<file path="config.mk">
export PLATFORM = ihp-sg13g2
export DESIGN_NAME = rtl_top_mem
export DESIGN_NICKNAME = d
export VERILOG_FILES = /design/src/rtl/rtl_top_pkg.sv /design/src/rtl/rtl_top_word.sv /design/src/rtl/rtl_top_mem.sv
export SDC_FILE = /design/constraint.sdc
export NUM_CORES = 1
export LEC_CHECK = 0
export BUFFER_PORTS_ARGS = -buffer_cell sg13g2_buf_2
export CAP_MARGIN = 20
export CORE_MARGIN = 22
export CORE_UTILIZATION = 62
export CTS_BUF_LIST = sg13g2_buf_8
export DETAILED_ROUTE_END_ITERATION = 8
export PLACE_DENSITY = 0.93
export SETUP_SLACK_MARGIN = 0.4
export SYNTH_ARGS = -nofsm -noshare
export SYNTH_HDL_FRONTEND = slang
export SYNTH_SLANG_ARGS = --single-unit
</file>
<file path="constraint.sdc">
create_clock -name clk -period 1.41 [get_ports clk]
set_clock_uncertainty 0.05 [all_clocks]
set_input_delay 0.282 -clock clk [delete_from_list [all_inputs] [get_ports clk]]
set_output_delay 0.282 -clock clk [all_outputs]
set_load 0.02 [all_outputs]
</file>
<file path="src/rtl/rtl_top_pkg.sv">
// Shared constants and types for the flip-flop based storage array.
package rtl_top_pkg;

  localparam int unsigned DefAddrWidth = 4;
  localparam int unsigned DefDataWidth = 8;
  localparam int unsigned MemDepth     = 1 << DefAddrWidth;

  typedef logic [DefDataWidth-1:0] word_t;

endpackage

</file>
<file path="src/rtl/rtl_top_word.sv">
// One storage word: a register with asynchronous active-low clear and a load enable.
module rtl_top_word #(
  parameter int unsigned Width = 8
) (
  input  logic             clk,
  input  logic             rst,
  input  logic             load,
  input  logic [Width-1:0] d,
  output logic [Width-1:0] q
);

  logic [Width-1:0] word_q;

  always_ff @(posedge clk or negedge rst) begin
    if (!rst) begin
      word_q <= '0;
    end else if (load) begin
      word_q <= d;
    end
  end

  assign q = word_q;

endmodule

</file>
<file path="src/rtl/rtl_top_mem.sv">
// Single-port storage array held in flip-flops, with a registered read-before-write port.
module rtl_top_mem
  import rtl_top_pkg::*;
#(
  parameter int unsigned ADDRESS_WIDTH = DefAddrWidth,
  parameter int unsigned DATA_WIDTH    = DefDataWidth
) (
  input  logic                     clk,
  input  logic                     rst,
  input  logic                     clken,
  input  logic [ADDRESS_WIDTH-1:0] addr,
  input  logic [DATA_WIDTH-1:0]    data,
  output logic [DATA_WIDTH-1:0]    qout
);

  localparam int unsigned NumWords = 1 << ADDRESS_WIDTH;

  logic [DATA_WIDTH-1:0] mem [NumWords];
  logic [NumWords-1:0]   load;
  logic [DATA_WIDTH-1:0] qout_q;

  for (genvar i = 0; i < NumWords; i++) begin : g_word
    assign load[i] = clken && (addr == ADDRESS_WIDTH'(i));

    rtl_top_word #(
      .Width (DATA_WIDTH)
    ) u_word (
      .clk  (clk),
      .rst  (rst),
      .load (load[i]),
      .d    (data),
      .q    (mem[i])
    );
  end

  // mem[addr] is sampled at the same edge that overwrites it, so qout sees the old word.
  always_ff @(posedge clk or negedge rst) begin
    if (!rst) begin
      qout_q <= '0;
    end else if (clken) begin
      qout_q <= mem[addr];
    end
  end

  assign qout = qout_q;

endmodule

</file>
==> results of run 1 <==
## logic make-up (layout without fill, tap and decap cells)
| logic type | Yosys count | count (layout) | share of synthesized area |
|---|---|---|---|
| muxes | 165 | 165 | 0.3113 |
| AOI/OAI and AO/OA | 22 | 22 | 0.02289 |
| buffers and inverters | 57 | 187 | 0.05376 |
| DFF | 136 | 136 | 0.5806 |
| and+or+nand+nor | 41 | 41 | 0.03146 |
## critical path: cells and delay by family
family	cells	cell delay [ps]
AOI/OAI and AO/OA	2	210
buffers and inverters	2	300
and+or+nand+nor	2	380
## cells in the final DEF (no fill, tap or decap)
master,count
a21oi_1,3
a221oi_1,8
a22oi_1,11
and2_1,1
buf_1,61
buf_16,1
buf_2,41
buf_4,9
buf_8,58
dfrbpq_1,136
inv_1,17
mux2_1,136
mux4_1,29
nand2_2,2
nand2b_1,4
nand2b_2,1
nand3_1,1
nand3b_1,1
nor2_1,18
nor2_2,2
nor2b_1,3
nor2b_2,3
nor3_1,1
nor3_2,1
or3_1,3
## synthesized netlist by cell type
| cell | n |
|---|---|
| a221oi_1 | 8 |
| nor2b_1 | 6 |
| nand3b_1 | 1 |
| buf_2 | 9 |
| and2_1 | 1 |
| mux4_1 | 29 |
| dfrbpq_1 | 136 |
| buf_1 | 19 |
| nor2_1 | 20 |
| buf_8 | 3 |
| or3_1 | 3 |
| nand3_1 | 1 |
| a22oi_1 | 11 |
| nor3_1 | 1 |
| nor3_2 | 1 |
| inv_1 | 9 |
| nand2_2 | 2 |
| buf_4 | 16 |
| mux2_1 | 136 |
| a21oi_1 | 3 |
| buf_16 | 1 |
| nand2b_1 | 5 |
## area by class of cell
class,count,share of cell area
Multi-Input combinational cell,228,0.3165
Timing Repair Buffer,121,0.09022
Clock inverter,8,0.003266
Inverter,9,0.003674
Clock buffer,49,0.08668
Sequential cell,136,0.4997
## state kept, by name, indices dropped and copies added, names as in the netlist
| signal | count |
|---|---|
| qout | 8 |
| g_word.u_word.q | 128 |
## routing by layer
metal / GRT usage / part of all wire
Metal2: 0.2156 / 0.53
Metal3: 0.1323 / 0.42
Metal4: 0.003572 / 0.054
Metal5: 0 / 0
## power groups by stage
stage               clock network [W]  registers [W]  logic (W)
floorplan                           0        0.00657   0.000848
global placement                    0        0.00664    0.00109
detailed placement                  0        0.00668    0.00114
CTS                           0.00381        0.00665    0.00117
global route                  0.00402        0.00673    0.00129
finish                        0.00385        0.00668    0.00121
## through the flow
step	TNS [ps]	instance area [um2]
6_report	0	13330
5_1_grt	0	13330
4_1_cts	0	13250
3_5_place_dp	-21.76	11940
3_3_place_gp	-10.44	11930
2_1_floorplan	0	11540
## worst paths after layout
path                                  startpoint  cells past startpoint  slack, ps                      to
setup / recovery                         addr[0]                      6        340                 qout[1]
hold / removal                           data[0]                      2        160  g_word[15].u_word.q[0]
setup reg to reg           g_word[2].u_word.q[1]                      4        450                 qout[1]
hold reg to reg                          qout[1]                      2        260                 qout[1]
max in group asynchronous                    rst                      4        560  g_word[13].u_word.q[2]
min in group asynchronous                    rst                      2        300   g_word[2].u_word.q[0]
## what timing repair did
item	CTS	global route
hold buffers	0	0
gates resized for setup	13	18
setup endpoints to repair	58	99
pin swaps	2	5
setup buffers	3	1
==> impl_metrics.env, run 1 <==
export IMPL_status="complete, but fails checks"
export IMPL_violations="max-fanout violations"
export IMPL_grt_max_degree=17
export IMPL_maxCapViolCount=0
export IMPL_swShare=0.1799
export IMPL_hold_slack_ps=161.8
export IMPL_antenna_found_initial=0
export IMPL_root_buffer="buf_8"
export IMPL_routed_wl_mm=21.84
export IMPL_synth_seq_area_share=0.5806
export IMPL_dp_cells=490
export IMPL_fmax_mhz=935.4
export IMPL_synth_nets=436
export IMPL_p_per_area_nw_per_um2=880.0
export IMPL_finalSetupViolations=0
export IMPL_place_ws_ps=-21.76
export IMPL_cts_sinks=136
export IMPL_crit_chain="buf_2 -> buf_2 -> nor2b_2 -> a221oi_1 -> or3_1 -> a22oi_1"
export IMPL_nets=560
export IMPL_wl_metal2_mm=11.48
export IMPL_area_growth_pct=16.19
export IMPL_rows=35
export IMPL_synth_area_top_cells="dfrbpq_1, mux2_1, mux4_1, buf_4, nor2_1"
export IMPL_multi_input_area_um2=4220
export IMPL_period_minus_slack_ps=1069
export IMPL_synth_top_area_cell="dfrbpq_1"
export IMPL_critPathMostFrequentCell="buf_2"
export IMPL_wl_metal3_mm=9.176
export IMPL_cts_made_buffers=49
export IMPL_fin_crit_sh=0.7582
export IMPL_fp_coreArea_um2=17970
export IMPL_clkTransAtPathRegs_ps=20
export IMPL_tritoncts="done"
export IMPL_final_core_util=0.7419
export IMPL_p_comb_frac=0.103
export IMPL_yosysWarnings=1
export IMPL_tightest_slew_ps=240.7
export IMPL_die_w_um=180.1
export IMPL_gp_congestion=0.4919
export IMPL_first_pass_iters=4
export IMPL_worst_slack_ps=341.0
export IMPL_fp_dieArea_um2=32420
export IMPL_grt_first_pass_wirelength_mm=31.50
export IMPL_numPortBuffers=22
export IMPL_insertion_delay_ps=300
export IMPL_worst_setup_path_type="primary input to flop"
export IMPL_min_delay_path_class="primary input to flop"
export IMPL_slew_headroom=0.9040
export IMPL_taps=0
export IMPL_syn_inst=421
export IMPL_end_kind="flop"
export IMPL_rsz0062_at_grt="true"
export IMPL_synthDominantCellAreaShare=0.5806
export IMPL_syn_area_um2=11480
export IMPL_fillers=623
export IMPL_chipHeight_um=180.1
export IMPL_timing_final_hold_violations=0
export IMPL_drive_gt1_frac=0.2142
export IMPL_drv_fanout=1
export IMPL_metal4WireLength_mm=1.183
export IMPL_drv_slew=0
export IMPL_viasPerCell=7.452
export IMPL_drtIter0Drc=283
export IMPL_p_leak_nw=418.0
export IMPL_power_share_clock=0.328
export IMPL_dpl_hpwl_mm=14.25
export IMPL_h_tree_depth=5
export IMPL_stdcell_count=551
export IMPL_p_total_w=0.01173
export IMPL_switchingPower_w=0.002111
export IMPL_vdd_drop_max_mv=12.04
export IMPL_ys_types=22
export IMPL_ant_nets=0
export IMPL_p_int_w=0.009623
export IMPL_avgRoutedWirePerCell_um=39.63
export IMPL_num_vias=4106
export IMPL_num_antenna_cells=0
export IMPL_seqPwrFrac=0.569
export IMPL_arrival_ps=1180
export IMPL_cp_slowest_stage_delay_ps=200
export IMPL_pin_count=23
export IMPL_crit_required_ps=1520
export IMPL_cp_max_fo=8
export IMPL_ys_ff_latch=136
export IMPL_post_route_drc_count=0
export IMPL_synth_avg_cell_area_um2=27.26
export IMPL_critPathLaunchType="primary input"
export IMPL_start_util=0.6386
export IMPL_grt_overflow=0
export IMPL_crit_slowest_cell="or3_1"
export IMPL_register_area_um2=6662
export IMPL_cts_path_max_buffers=3
export IMPL_grt_pass1_vias=4344
export IMPL_grt_util_all_layers=0.08533
Power figures use the tool's default switching activity.
==> inputs of run 2 (changes only) <==
Clock period 1.41 ns to 1 ns, I/O delays scaled along.
==> run 2 against run 1 <==
The flow still finishes with violations (max-fanout violations). First-iteration DRC count up 17%. Flip-flop and latch count unchanged. Global-route usage up 1.9 points. Setup slack worse by 290 ps. Non-clock buffer count up 47. Cell count up 8.5%. Utilization up 6.9 points. Clock-buffer cell count unchanged. Total power up 46%. Sequential power up 43%. Sequential share of layout area down 3.9 points. Critical path type unchanged. Largest cell class unchanged. Highest routed layer is now Metal5.
==> impl_metrics.env, run 2 (same netlist as run 1, synthesis figures left out) <==
export IMPL_insertion_delay_ps=300
export IMPL_start_util=0.6386
export IMPL_hold_depth=2
export IMPL_arrival_ps=1060
export IMPL_min_delay_path_class="primary input to flop"
export IMPL_root_buffer="buf_8"
export IMPL_stdcell_area_um2=14580
export IMPL_chipHeight_um=180.1
export IMPL_use_metal3=0.1526
export IMPL_slew_headroom=0.9005
export IMPL_drtIter0Drc=330
export IMPL_status="complete, but fails checks"
export IMPL_tritoncts="done"
export IMPL_grt_util_all_layers=0.1040
export IMPL_dp_cells=505
export IMPL_die_w_um=180.1
export IMPL_drv_fanout=1
export IMPL_end_kind="flop"
export IMPL_p_leak_nw=391.4
export IMPL_period_minus_slack_ps=946.8
export IMPL_nets=607
export IMPL_finalSetupTns_ps=0
export IMPL_maxCapViolCount=0
export IMPL_cts_sinks=136
export IMPL_fp_coreArea_um2=17970
export IMPL_routed_wl_mm=26.74
export IMPL_area_growth_pct=27.05
export IMPL_grt_max_degree=17
export IMPL_dpl_hpwl_mm=14.72
export IMPL_drive_gt1_frac=0.3344
export IMPL_final_common_cell="mux2_1"
export IMPL_violations="max-fanout violations"
export IMPL_final_core_util=0.8113
export IMPL_use_metal2=0.2784
export IMPL_top_usage_layer="Metal2"
export IMPL_fillers=464
export IMPL_gp_congestion=0.5038
export IMPL_h_tree_depth=5
export IMPL_largest_reg_flops=128
export IMPL_pin_count=23
export IMPL_antenna_found_initial=0
export IMPL_rows=35
export IMPL_finalSetupViolations=0
export IMPL_cts_path_max_buffers=3
export IMPL_rsz0062_at_grt="true"
export IMPL_grtUsagemetal4=0.0002748
export IMPL_ant_nets=0
export IMPL_vdd_drop_max_mv=6.399
export IMPL_tightest_slew_ps=249.5
export IMPL_placed_area_um2=12450
export IMPL_post_route_drc_count=0
export IMPL_timing_final_hold_violations=0
export IMPL_stdcell_count=598
export IMPL_fmax_mhz=1056
export IMPL_worst_setup_path_type="primary input to flop"
export IMPL_drv_slew=0
export IMPL_cp_max_fo=8
export IMPL_taps=0
export IMPL_grt_first_pass_wirelength_mm=37.62
export IMPL_num_antenna_cells=0
export IMPL_clkTransAtPathRegs_ps=30
export IMPL_crit_required_ps=1110
export IMPL_num_vias=4542
export IMPL_numPortBuffers=22
export IMPL_cts_made_buffers=49
export IMPL_final_cell_mix="mux2_1, dfrbpq_1, buf_8"
export IMPL_reg2regPathDepth=3
export IMPL_viasPerCell=7.595
export IMPL_critPathLaunchType="primary input"
export IMPL_avgRoutedWirePerCell_um=44.72
export IMPL_grt_pass1_vias=4641
export IMPL_p_per_area_nw_per_um2=1175
export IMPL_first_pass_iters=4
export IMPL_grt_overflow=0
export IMPL_fp_dieArea_um2=32420
export IMPL_fin_crit_sh=0.9468
[run 2: final cells by class]
class	instances	area (um2)	share of cell area
clock buffers	49	1156	0.07927
clock inverters	8	43.55	0.002987
inverters	9	48.99	0.003360
multi-input cells	228	4289	0.2942
flip-flops and latches	136	6715	0.4606
repair buffers	168	2328	0.1597
[run 2: final timing paths]
path	from	slack (ps)	to
hold reg to reg	g_word[6].u_word.q[2]	270	g_word[6].u_word.q[2]
setup reg to reg	g_word[7].u_word.q[7]	70	qout[7]
max in group asynchronous	rst	460	g_word[4].u_word.q[5]
hold / removal	data[6]	80	g_word[15].u_word.q[6]
min in group asynchronous	rst	120	g_word[1].u_word.q[3]
setup / recovery	addr[1]	50	qout[4]
[run 2: per-layer routing]
metal | wire [um] | share of wire
Metal2 | 14010 | 0.52
Metal3 | 10870 | 0.41
Metal4 | 1834 | 0.069
Metal5 | 38 | 0.0014
[run 2: power by group]
group / internal, W / total [W] / switching [W]
clock network: 0.00360 / 0.00549 / 0.00189
logic: 0.00127 / 0.00210 / 0.000827
registers: 0.00899 / 0.00954 / 0.000550
total: 0.0139 / 0.0171 / 0.00327
[run 2: worst max-delay path: stages]
cell     delay, ps
buf_16          60
buf_1           80
buf_8           90
buf_1           90
mux4_1         240
nor2_2          50
or3_1          160
a22oi_1         90
[run 2: metrics by stage]
step / power, W / hold slack (ps) / worst slack [ps]
finish: 0.01713 / 78.76 / 53.20
global route: 0.01757 / 58.45 / 39.76
CTS: 0.01674 / 60.75 / 131.8
detailed placement: 0.01111 / 252.5 / -387.8
global placement: 0.01098 / 245.6 / -179.9
floorplan: 0.01047 / 247.0 / -18.70
[run 2: repair_timing]
action,CTS,global route
endpoints found under the setup margin,144,144
hold buffers,0,0
gates resized for setup,74,26
setup buffers,22,14
pin swaps,16,19
hold endpoints to repair,0,0
